### config.mk
export PLATFORM = ihp-sg13g2
export DESIGN_NAME = cache_mem_arbiter
export DESIGN_NICKNAME = d
export VERILOG_FILES = /design/src/rtl/cache_mem_arbiter.sv
export SDC_FILE = /design/constraint.sdc
export NUM_CORES = 1
export LEC_CHECK = 0
export BUFFER_PORTS_ARGS = -buffer_cell sg13g2_buf_4
export CORE_MARGIN = 20
export CORE_UTILIZATION = 41
export CTS_CLUSTER_SIZE = 6
export DETAILED_ROUTE_END_ITERATION = 7
export PLACE_DENSITY = 0.9
export SYNTH_ARGS = -nofsm -noshare
export SYNTH_HDL_FRONTEND = slang
export SYNTH_SLANG_ARGS = --single-unit
### constraint.sdc
create_clock -name sys_clk -period 2.4 [get_ports sys_clk]
set_input_delay 0.48 -clock sys_clk [delete_from_list [all_inputs] [get_ports sys_clk]]
set_output_delay 0.48 -clock sys_clk [all_outputs]
set_load 0.01 [all_outputs]
### src/rtl/cache_mem_arbiter.sv
// Round-robin arbiter sharing the single-port cache RAM between m0 and m1, with optional zero-fill sweep after reset.
// Grants are combinational, read data returns one cycle later; define CACHE_ARB_LOCK_EN to add m0_lock/m1_lock grant holding.
module cache_mem_arbiter #(
    parameter int ADDR_W         = 14,
    parameter bit CLEAR_ON_RESET = 1'b1
) (
    input  logic              sys_clk,
    input  logic              sys_rst,
    input  logic              m0_req,
    input  logic              m0_we,
    input  logic [3:0]        m0_sel,
    input  logic [ADDR_W-1:0] m0_addr,
    input  logic [31:0]       m0_wdata,
    output logic              m0_gnt,
    output logic              m0_rvalid,
    output logic [31:0]       m0_rdata,
    input  logic              m1_req,
    input  logic              m1_we,
    input  logic [3:0]        m1_sel,
    input  logic [ADDR_W-1:0] m1_addr,
    input  logic [31:0]       m1_wdata,
    output logic              m1_gnt,
    output logic              m1_rvalid,
    output logic [31:0]       m1_rdata,
`ifdef CACHE_ARB_LOCK_EN
    input  logic              m0_lock,
    input  logic              m1_lock,
`endif
    output logic [ADDR_W-1:0] mem_addr,
    output logic [31:0]       mem_data_wr,
    output logic              mem_we,
    output logic [3:0]        mem_we_sel,
    input  logic [31:0]       mem_data_rd,
    output logic              init_busy
);

    typedef enum logic {CLEAR = 1'b0, RUN = 1'b1} state_t;

    localparam logic [ADDR_W:0] CLR_LAST = {1'b0, {ADDR_W{1'b1}}};

    state_t            state, state_nxt;
    logic [ADDR_W:0]   clr_addr, clr_addr_nxt;
    logic              rr_last;
    logic              rd_pend;
    logic              rd_owner;
    logic [ADDR_W-1:0] addr_hold;
    logic              hold0, hold1;

`ifdef CACHE_ARB_LOCK_EN
    logic gnt_prev;

    // A lock only sticks to the port that actually won the previous cycle.
    assign hold0 = gnt_prev && !rr_last && m0_req && m0_lock;
    assign hold1 = gnt_prev &&  rr_last && m1_req && m1_lock;

    always_ff @(posedge sys_clk or posedge sys_rst) begin
        if (sys_rst) begin
            gnt_prev <= 1'b0;
        end else begin
            gnt_prev <= m0_gnt || m1_gnt;
        end
    end
`else
    assign hold0 = 1'b0;
    assign hold1 = 1'b0;
`endif

    always_comb begin
        state_nxt    = state;
        clr_addr_nxt = clr_addr;
        m0_gnt       = 1'b0;
        m1_gnt       = 1'b0;
        mem_addr     = addr_hold;
        mem_data_wr  = 32'h0;
        mem_we       = 1'b0;
        mem_we_sel   = 4'h0;
        if (!sys_rst) begin
            if (state == CLEAR) begin
                mem_addr     = clr_addr[ADDR_W-1:0];
                mem_we       = 1'b1;
                mem_we_sel   = 4'hF;
                clr_addr_nxt = clr_addr + 1'b1;
                if (clr_addr == CLR_LAST) begin
                    state_nxt = RUN;
                end
            end else begin
                if (hold0) begin
                    m0_gnt = 1'b1;
                end else if (hold1) begin
                    m1_gnt = 1'b1;
                end else if (m0_req && m1_req) begin
                    m0_gnt = rr_last;
                    m1_gnt = !rr_last;
                end else begin
                    m0_gnt = m0_req;
                    m1_gnt = m1_req;
                end

                if (m0_gnt) begin
                    mem_addr    = m0_addr;
                    mem_data_wr = m0_wdata;
                    mem_we      = m0_we;
                    mem_we_sel  = m0_we ? m0_sel : 4'h0;
                end else if (m1_gnt) begin
                    mem_addr    = m1_addr;
                    mem_data_wr = m1_wdata;
                    mem_we      = m1_we;
                    mem_we_sel  = m1_we ? m1_sel : 4'h0;
                end
            end
        end
    end

    always_ff @(posedge sys_clk or posedge sys_rst) begin
        if (sys_rst) begin
            state     <= CLEAR_ON_RESET ? CLEAR : RUN;
            clr_addr  <= '0;
            rr_last   <= 1'b1;
            rd_pend   <= 1'b0;
            rd_owner  <= 1'b0;
            addr_hold <= '0;
        end else begin
            state     <= state_nxt;
            clr_addr  <= clr_addr_nxt;
            addr_hold <= mem_addr;
            rd_pend   <= (m0_gnt && !m0_we) || (m1_gnt && !m1_we);
            if (m0_gnt || m1_gnt) begin
                rr_last  <= m1_gnt;
                rd_owner <= m1_gnt;
            end
        end
    end

    assign init_busy = (state == CLEAR);
    assign m0_rvalid = rd_pend && !rd_owner;
    assign m1_rvalid = rd_pend &&  rd_owner;
    assign m0_rdata  = m0_rvalid ? mem_data_rd : 32'h0;
    assign m1_rdata  = m1_rvalid ? mem_data_rd : 32'h0;

endmodule

==> results of run 1 <==
==> state kept, by name (all words and copies together), names as in the netlist <==
signal / flops
clr_addr: 15
addr_hold: 14
rd_owner: 1
rd_pend: 1
rr_last: 1
state: 1
==> worst max-delay path, delay by kind of cell <==
family | cells | cell delay (ns)
buffers and inverters | 5 | 0.66
AOI/OAI and AO/OA | 3 | 0.35
and+or+nand+nor | 1 | 0.12
==> cells in the mapped netlist (all sizes together) (5+ instances only) <==
master and instances:
buf 25, a21oi 26, inv 52, nand4 6
nand2 39, xnor2 11, nand3 5, and2 67
a21o 18, o21ai 62, nor2 18, dfrbpq 33
==> cells by family after synthesis <==
| group | synth area share (%) |
|---|---|
| AO/OA/AOI/OAI | 22.6 |
| flip-flops | 34.2 |
| XOR/XNOR | 4.60 |
| AND/OR/NAND/NOR | 28.1 |
| buffers and inverters | 10.5 |
==> how the worst max path moves through the flow <==
stage / to / slack [ns] / depth (start not counted) / start
detailed placement: mem_data_wr[25] / 0.32 / 8 / sys_rst
floorplan: mem_data_wr[24] / 0.29 / 6 / sys_rst
global placement: mem_data_wr[25] / 0.39 / 8 / sys_rst
finish: mem_addr[11] / 0.32 / 9 / sys_rst
CTS: mem_data_wr[25] / 0.32 / 8 / sys_rst
global route: mem_data_wr[25] / 0.17 / 8 / sys_rst
==> power by group <==
| part | switching [uW] | internal (uW) | total [uW] |
|---|---|---|---|
| clock network | 139 | 146 | 285 |
| registers | 63.1 | 857 | 920 |
| logic | 207 | 276 | 483 |
==> area by class of cell <==
cell class | count | share of cell area, %
clock inverters | 7 | 0.438
repair buffers | 294 | 46.2
clock buffers | 9 | 1.50
flip-flops and latches | 33 | 18.6
inverters | 52 | 3.25
multi-input cells | 276 | 30.1
==> metal layers <==
metal   routed length (um)  vias up  part of all wire (%)  track usage (%)
Metal4                 814        0                   4.0            0.150
Metal5                   0        -                     0                0
Metal1                   -     1841                     -                -
Metal3                8550      149                    42             18.4
Metal2               10800     1729                    53             33.1
==> per-stage QoR <==
step                hold slack, ns  cell area, sq um  std cells  power (uW)
finish                       0.282              8710        671        1690
global route                 0.287              8710        671        1760
CTS                          0.285              8710        671        1690
detailed placement           0.273              8540        655        1400
global placement             0.269              8540        655        1390
floorplan                    0.257              4730        386        1090
==> results.md, run 1 <==
| Metric | This run |
| --- | --- |
| Number of detailed-routing iterations run before antenna repair | 4 |
| Total negative slack | 0 ns |
| Syn Area/Cell | 12.3 sq um |
| Max Freq | 0.480 GHz |
| GRT Total Usage | 12.5% |
| Well-tap cell count | 0 |
| Dominant synthesized flop cell | sg13g2_dfrbpq_1 |
| Count of cells along the worst register-to-register path | 5 |
| Fraction of layout cells with a size suffix above 1 | 40.7% |
| Number of antenna violations at the first check in global routing | 0 |
| Final HPWL from detailed placement | 18000 um |
| Critical path required time | 1.92 ns |
| Arrival time of data at the critical path endpoint | 1.60 ns |
| Peak ir drop on the vdd network | 2150 uV |
| Total nets after synthesis | 524 |
| Routed length per placed instance | 30.0 um |
| Fill count | 478 |
| HP Class | flip-flop to flip-flop |
| Clock tree from TritonCTS | built |
| Worst Hold End | clr_addr[14]$_DFFE_PP0P_ |
| Clock latency at the later pin of the worst-skew pair | 0.22 ns |
| Beginning of the worst hold path | clr_addr[14]$_DFFE_PP0P_ |
| Reg-to-Reg End | clr_addr[6]$_DFFE_PP0P_ |
| Clock-pin slew on the worst setup and hold paths | 0.04 ns |
| Category of the most critical setup path | input pin to output pin |
| Max-slew headroom at the worst pin | 83.6% |
| Worst-case register-to-register setup slack | 1.14 ns |
| Port Buffer Count | 257 |
| Max Cap Violations | 0 |
| Most frequent CP cell | sg13g2_buf_1 |
| Core Box Area | 10900 sq um |
| GPL Wtd Cong | 0.699 |
| CP Launch Type | input pin |
| CTS-repair resized insts | 0 |
| Cell Pwr Density | 194 nW/um^2 |
| # IOs | 258 |
| Final WL | 20100 um |
| Clock tree skew after final layout | 0.00512 ns |
| Setup slack at placement | 0.315 ns |
| Cell accounting for the most synthesized area | sg13g2_dfrbpq_1 |
| Relative area change from synthesis to final layout | 83.9% |
| Global route total overflow | 0 |
| Number of setup violations in the final report | 0 |
| Worst-margin pin slew | 0.412 ns |
| Starting density of the core | 43.3% |
| Final antenna-violating net count | 0 |
| Via count of the first global-routing pass | 3587 |
| Final Max Slew Viols | 0 |
| Fin nets | 804 |
| Post-layout min period | 2.08 ns |
| Slowest stage cell on the critical path | sg13g2_buf_1 |
| Worst-case clock buffer depth | 2 |
| Most frequent standard cell in the layout excluding fill and tap cells | sg13g2_buf_4 |
| Critical Path Max Stage Delay | 0.18 ns |
| Period utilisation layout | 86.8% |
| Count of distinct cell types in the synthesized netlist | 26 |
| Post-synthesis instance total | 386 |
| Number of synthesized register bits | 33 |
| Max H-tree Level | 3 |
| First-pass GRT wire length | 29300 um |
| Unrepaired setup endpoints after global routing | false |
| Overall die area | 21700 sq um |
| Largest net degree at the start of global routing | 9 |
| Clock Tree Root | sg13g2_buf_4 |
| Die outline height | 147 um |
| Final hold viol count | 0 |
| Max-fanout violation count | 0 |
| Total number of vias | 3719 |
| DRC violation count after routing | 0 |
| Final core utilization | 79.7% |
| Number of buffers added by the clock tree synthesis step | 9 |
| Launch instance of the worst register-to-register path | state$_DFFE_PP0N_ |
| Vias per cell | 5.54 |
| Yosys Warn Count | 1 |
| Result of the run | finished, final reports clean |
| Ant. Diodes | 0 |
| Worst Setup Slack, final | 0.318 ns |
| Number of placement rows | 27 |
| Number of hold buffers added after CTS | 0 |
| Largest cells by area after synthesis | sg13g2_dfrbpq_1 34%, sg13g2_and2_1 13%, sg13g2_o21ai_1 12%, sg13g2_inv_1 6.0%, sg13g2_nand2_1 5.8% |
| Maximum fanout encountered on the critical timing path | 8 |
| Clock Sinks | 33 |
| Number of cells traversed by the worst hold path | 1 |
| Commonest non-fill, non-tap cells in the layout | 266 x sg13g2_buf_4, 67 x sg13g2_and2_1, 62 x sg13g2_o21ai_1 |
| Fraction of synthesized cell area taken by the top area cell type | 34.2% |
| Cell-by-cell listing of the critical path | buf_4 > buf_1 > nand2b_1 > buf_1 > buf_1 > a21oi_1 > o21ai_1 > o21ai_1 > buf_4 |
| Sequential element share of the synthesized area | 34.2% |
| Violation count after the first detailed-route iteration | 253 |
| Multi-input gate area in the final layout | 2620 sq um |
| Number of post-CTS setup repair buffers | 0 |
| Cell Area, Synth | 4730 sq um |
| Leak pwr | 0.231 uW |
| Die X-Extent | 147 um |
| Area of all sequential standard cells | 1620 sq um |
| Worst setup EP type | output pin |
Power figures use the tool's default switching activity.
==> inputs of run 2 (changes only) <==
- clock period: 2.4 -> 2.1 ns (I/O delays scaled with it)
==> results.md, run 2 (synthesis gave the netlist of run 1 again) <==
| Metric | This run | vs previous |
| --- | --- | --- |
| Result of the run | finished, final reports clean |  |
| Final Max Slew Viols | 0 | unchanged |
| Max H-tree Level | 3 | unchanged |
| Die outline height | 147 um | unchanged |
| Count of cells along the worst register-to-register path | 5 | unchanged |
| Fraction of layout cells with a size suffix above 1 | 40.3% | -0.39 points |
| Overall die area | 21700 sq um | unchanged |
| GPL Wtd Cong | 0.701 | +0.30% |
| Worst setup EP type | output pin |  |
| Clock Sinks | 33 | unchanged |
| Fin nets | 808 | +0.50% |
| Via count of the first global-routing pass | 3379 | -5.8% |
| Critical path required time | 1.68 ns | -0.24 ns |
| Max Cap Violations | 0 | unchanged |
| Violation count after the first detailed-route iteration | 209 | -17% |
| DRC violation count after routing | 0 | unchanged |
| Clock latency at the later pin of the worst-skew pair | 0.22 ns | about the same |
| HP Class | flip-flop to flip-flop |  |
| Wire length on Metal3 | 8480 um | -0.82% |
| Number of setup violations in the final report | 0 | unchanged |
| CP Launch Type | input pin |  |
| Reg-to-Reg End | clr_addr[6]$_DFFE_PP0P_ |  |
| Worst-margin pin slew | 0.405 ns | -0.00608 ns |
| Largest regs | clr_addr: 15 flops, addr_hold: 14 flops |  |
| Worst Setup Slack, final | 0.272 ns | -0.0463 ns |
| Global route total overflow | 0 | unchanged |
| Multi-input gate area in the final layout | 2620 sq um | unchanged |
| Number of buffers added by the clock tree synthesis step | 9 | unchanged |
| Arrival time of data at the critical path endpoint | 1.41 ns | -0.19 ns |
| Category of the most critical setup path | input pin to output pin |  |
| CTS-repair resized insts | 0 | unchanged |
| First-pass GRT wire length | 27600 um | -5.9% |
| Setup slack at placement | 0.283 ns | -0.0317 ns |
| Number of antenna violations at the first check in global routing | 0 | unchanged |
| Ant. Diodes | 0 | unchanged |
| GRT Total Usage | 11.9% | -0.60 points |
| Vias per cell | 5.37 | -3.2% |
| Worst-case register-to-register setup slack | 0.83 ns | -0.31 ns |
| Wl on Metal2 | 10400 um | -3.1% |
| Unrepaired setup endpoints after global routing | false |  |
| Largest net degree at the start of global routing | 9 | unchanged |
| Well-tap cell count | 0 | unchanged |
| Total number of vias | 3622 | -2.6% |
| Relative area change from synthesis to final layout | 84.5% |  |
| Cell Pwr Density | 220 nW/um^2 | +14% |
| Post-layout min period | 1.83 ns |  |
| Number of post-CTS setup repair buffers | 0 | unchanged |
| Max-fanout violation count | 0 | unchanged |
| Final WL | 19800 um | -1.7% |
| Metal4 wire length | 874 um | +7.4% |
| Port Buffer Count | 257 | unchanged |
| DP Area | 8570 sq um | +0.32% |
| Leak pwr | 0.228 uW | -1.5% |
| Peak ir drop on the vdd network | 3790 uV | +76% |
| Clock Tree Root | sg13g2_buf_4 |  |
| Number of detailed-routing iterations run before antenna repair | 4 | unchanged |
| Start point of the critical path | m1_req |  |
| Total negative slack | 0 ns | unchanged |
| Number of hold buffers added after CTS | 0 | unchanged |
| Final antenna-violating net count | 0 | unchanged |
| Clock-pin slew on the worst setup and hold paths | 0.04 ns | about the same |
| Number of placement rows | 27 | unchanged |
| Maximum fanout encountered on the critical timing path | 8 | unchanged |
| Endpoint of the most critical setup path | mem_data_wr[24] |  |
| Clock tree skew after final layout | 0.00491 ns | -0.000212 ns |
| Worst-case clock buffer depth | 2 | unchanged |
| Final hold viol count | 0 | unchanged |
| Register with the most flip-flops | clr_addr |  |
| Final HPWL from detailed placement | 17900 um | -0.56% |
| Starting density of the core | 43.3% | unchanged |
| Core Box Area | 10900 sq um | unchanged |
| Max Freq | 0.547 GHz |  |
| # IOs | 258 | unchanged |
| Launch instance of the worst register-to-register path | state$_DFFE_PP0N_ |  |
| Most frequent standard cell in the layout excluding fill and tap cells | sg13g2_buf_4 |  |
| Commonest non-fill, non-tap cells in the layout | 266 x sg13g2_buf_4, 67 x sg13g2_and2_1, 62 x sg13g2_o21ai_1 |  |
| Clock tree from TritonCTS | built |  |
| Routed length per placed instance | 29.3 um | -2.3% |
| Fill count | 484 | +1.3% |
| Period utilisation layout | 87.1% |  |
| Die X-Extent | 147 um | unchanged |
| Flip-flop count of the largest register, all copies and words added | 15 | unchanged |
| Area of all sequential standard cells | 1620 sq um | unchanged |
| Post-route cell area | 8730 sq um | +0.31% |
| Max-slew headroom at the worst pin | 83.8% | +0.24 points |
run 2: cell count changes in the layout (fill, tap and decap cells not counted), sizes merged:
| cell | previous run | this run |
|---|---|---|
| buf | 303 | 307 |
run 2: area by class of cell:
type	count	area share [%]
Timing Repair Buffer	298	46.3
Inverter	52	3.24
Multi-Input combinational cell	276	30.0
Sequential cell	33	18.5
Clock inverter	7	0.436
Clock buffer	9	1.50
run 2: stage by stage:
stage	std cells	power, uW	hold slack (ns)	utilization, %
floorplan	386	1240	0.257	-
detailed placement	659	1600	0.274	78.4
global route	675	2010	0.288	80.0
global placement	659	1580	0.269	78.4
finish	675	1920	0.282	80.0
CTS	675	1930	0.281	80.0
run 2: metal layers:
metal | GRT usage [%] | part of all wire [%] | up-vias
Metal5 | 0 | 0 | -
Metal4 | 0 | 4.4 | 0
Metal3 | 17.3 | 43 | 119
Metal2 | 32.0 | 53 | 1660
Metal1 | - | - | 1843
run 2: worst max-delay path, stage by stage:
cell and delay (ns):
sg13g2_buf_4 0.07, sg13g2_nand2_1 0.06, sg13g2_and4_1 0.29, sg13g2_buf_1 0.12, sg13g2_buf_1 0.16, sg13g2_nand2_1 0.09
sg13g2_o21ai_1 0.06, sg13g2_buf_4 0.14
run 2: how the worst min path moves through the flow:
stage                                   startpoint                        to  slack, ns  cells after the start
after floorplan           clr_addr[14]$_DFFE_PP0P_  clr_addr[14]$_DFFE_PP0P_       0.26                      1
after global placement    clr_addr[14]$_DFFE_PP0P_  clr_addr[14]$_DFFE_PP0P_       0.27                      1
after CTS                 clr_addr[14]$_DFFE_PP0P_  clr_addr[14]$_DFFE_PP0P_       0.28                      1
after detailed placement  clr_addr[14]$_DFFE_PP0P_  clr_addr[14]$_DFFE_PP0P_       0.27                      1
after global routing      clr_addr[14]$_DFFE_PP0P_  clr_addr[14]$_DFFE_PP0P_       0.29                      1
final                     clr_addr[14]$_DFFE_PP0P_  clr_addr[14]$_DFFE_PP0P_       0.28                      1
run 2: report_power, final:
| part | total, uW | internal (uW) | switching [uW] |
|---|---|---|---|
| Sequential | 1050 | 979 | 74.1 |
| Combinational | 546 | 316 | 230 |
| Clock | 323 | 167 | 156 |
| Total | 1920 | 1460 | 461 |
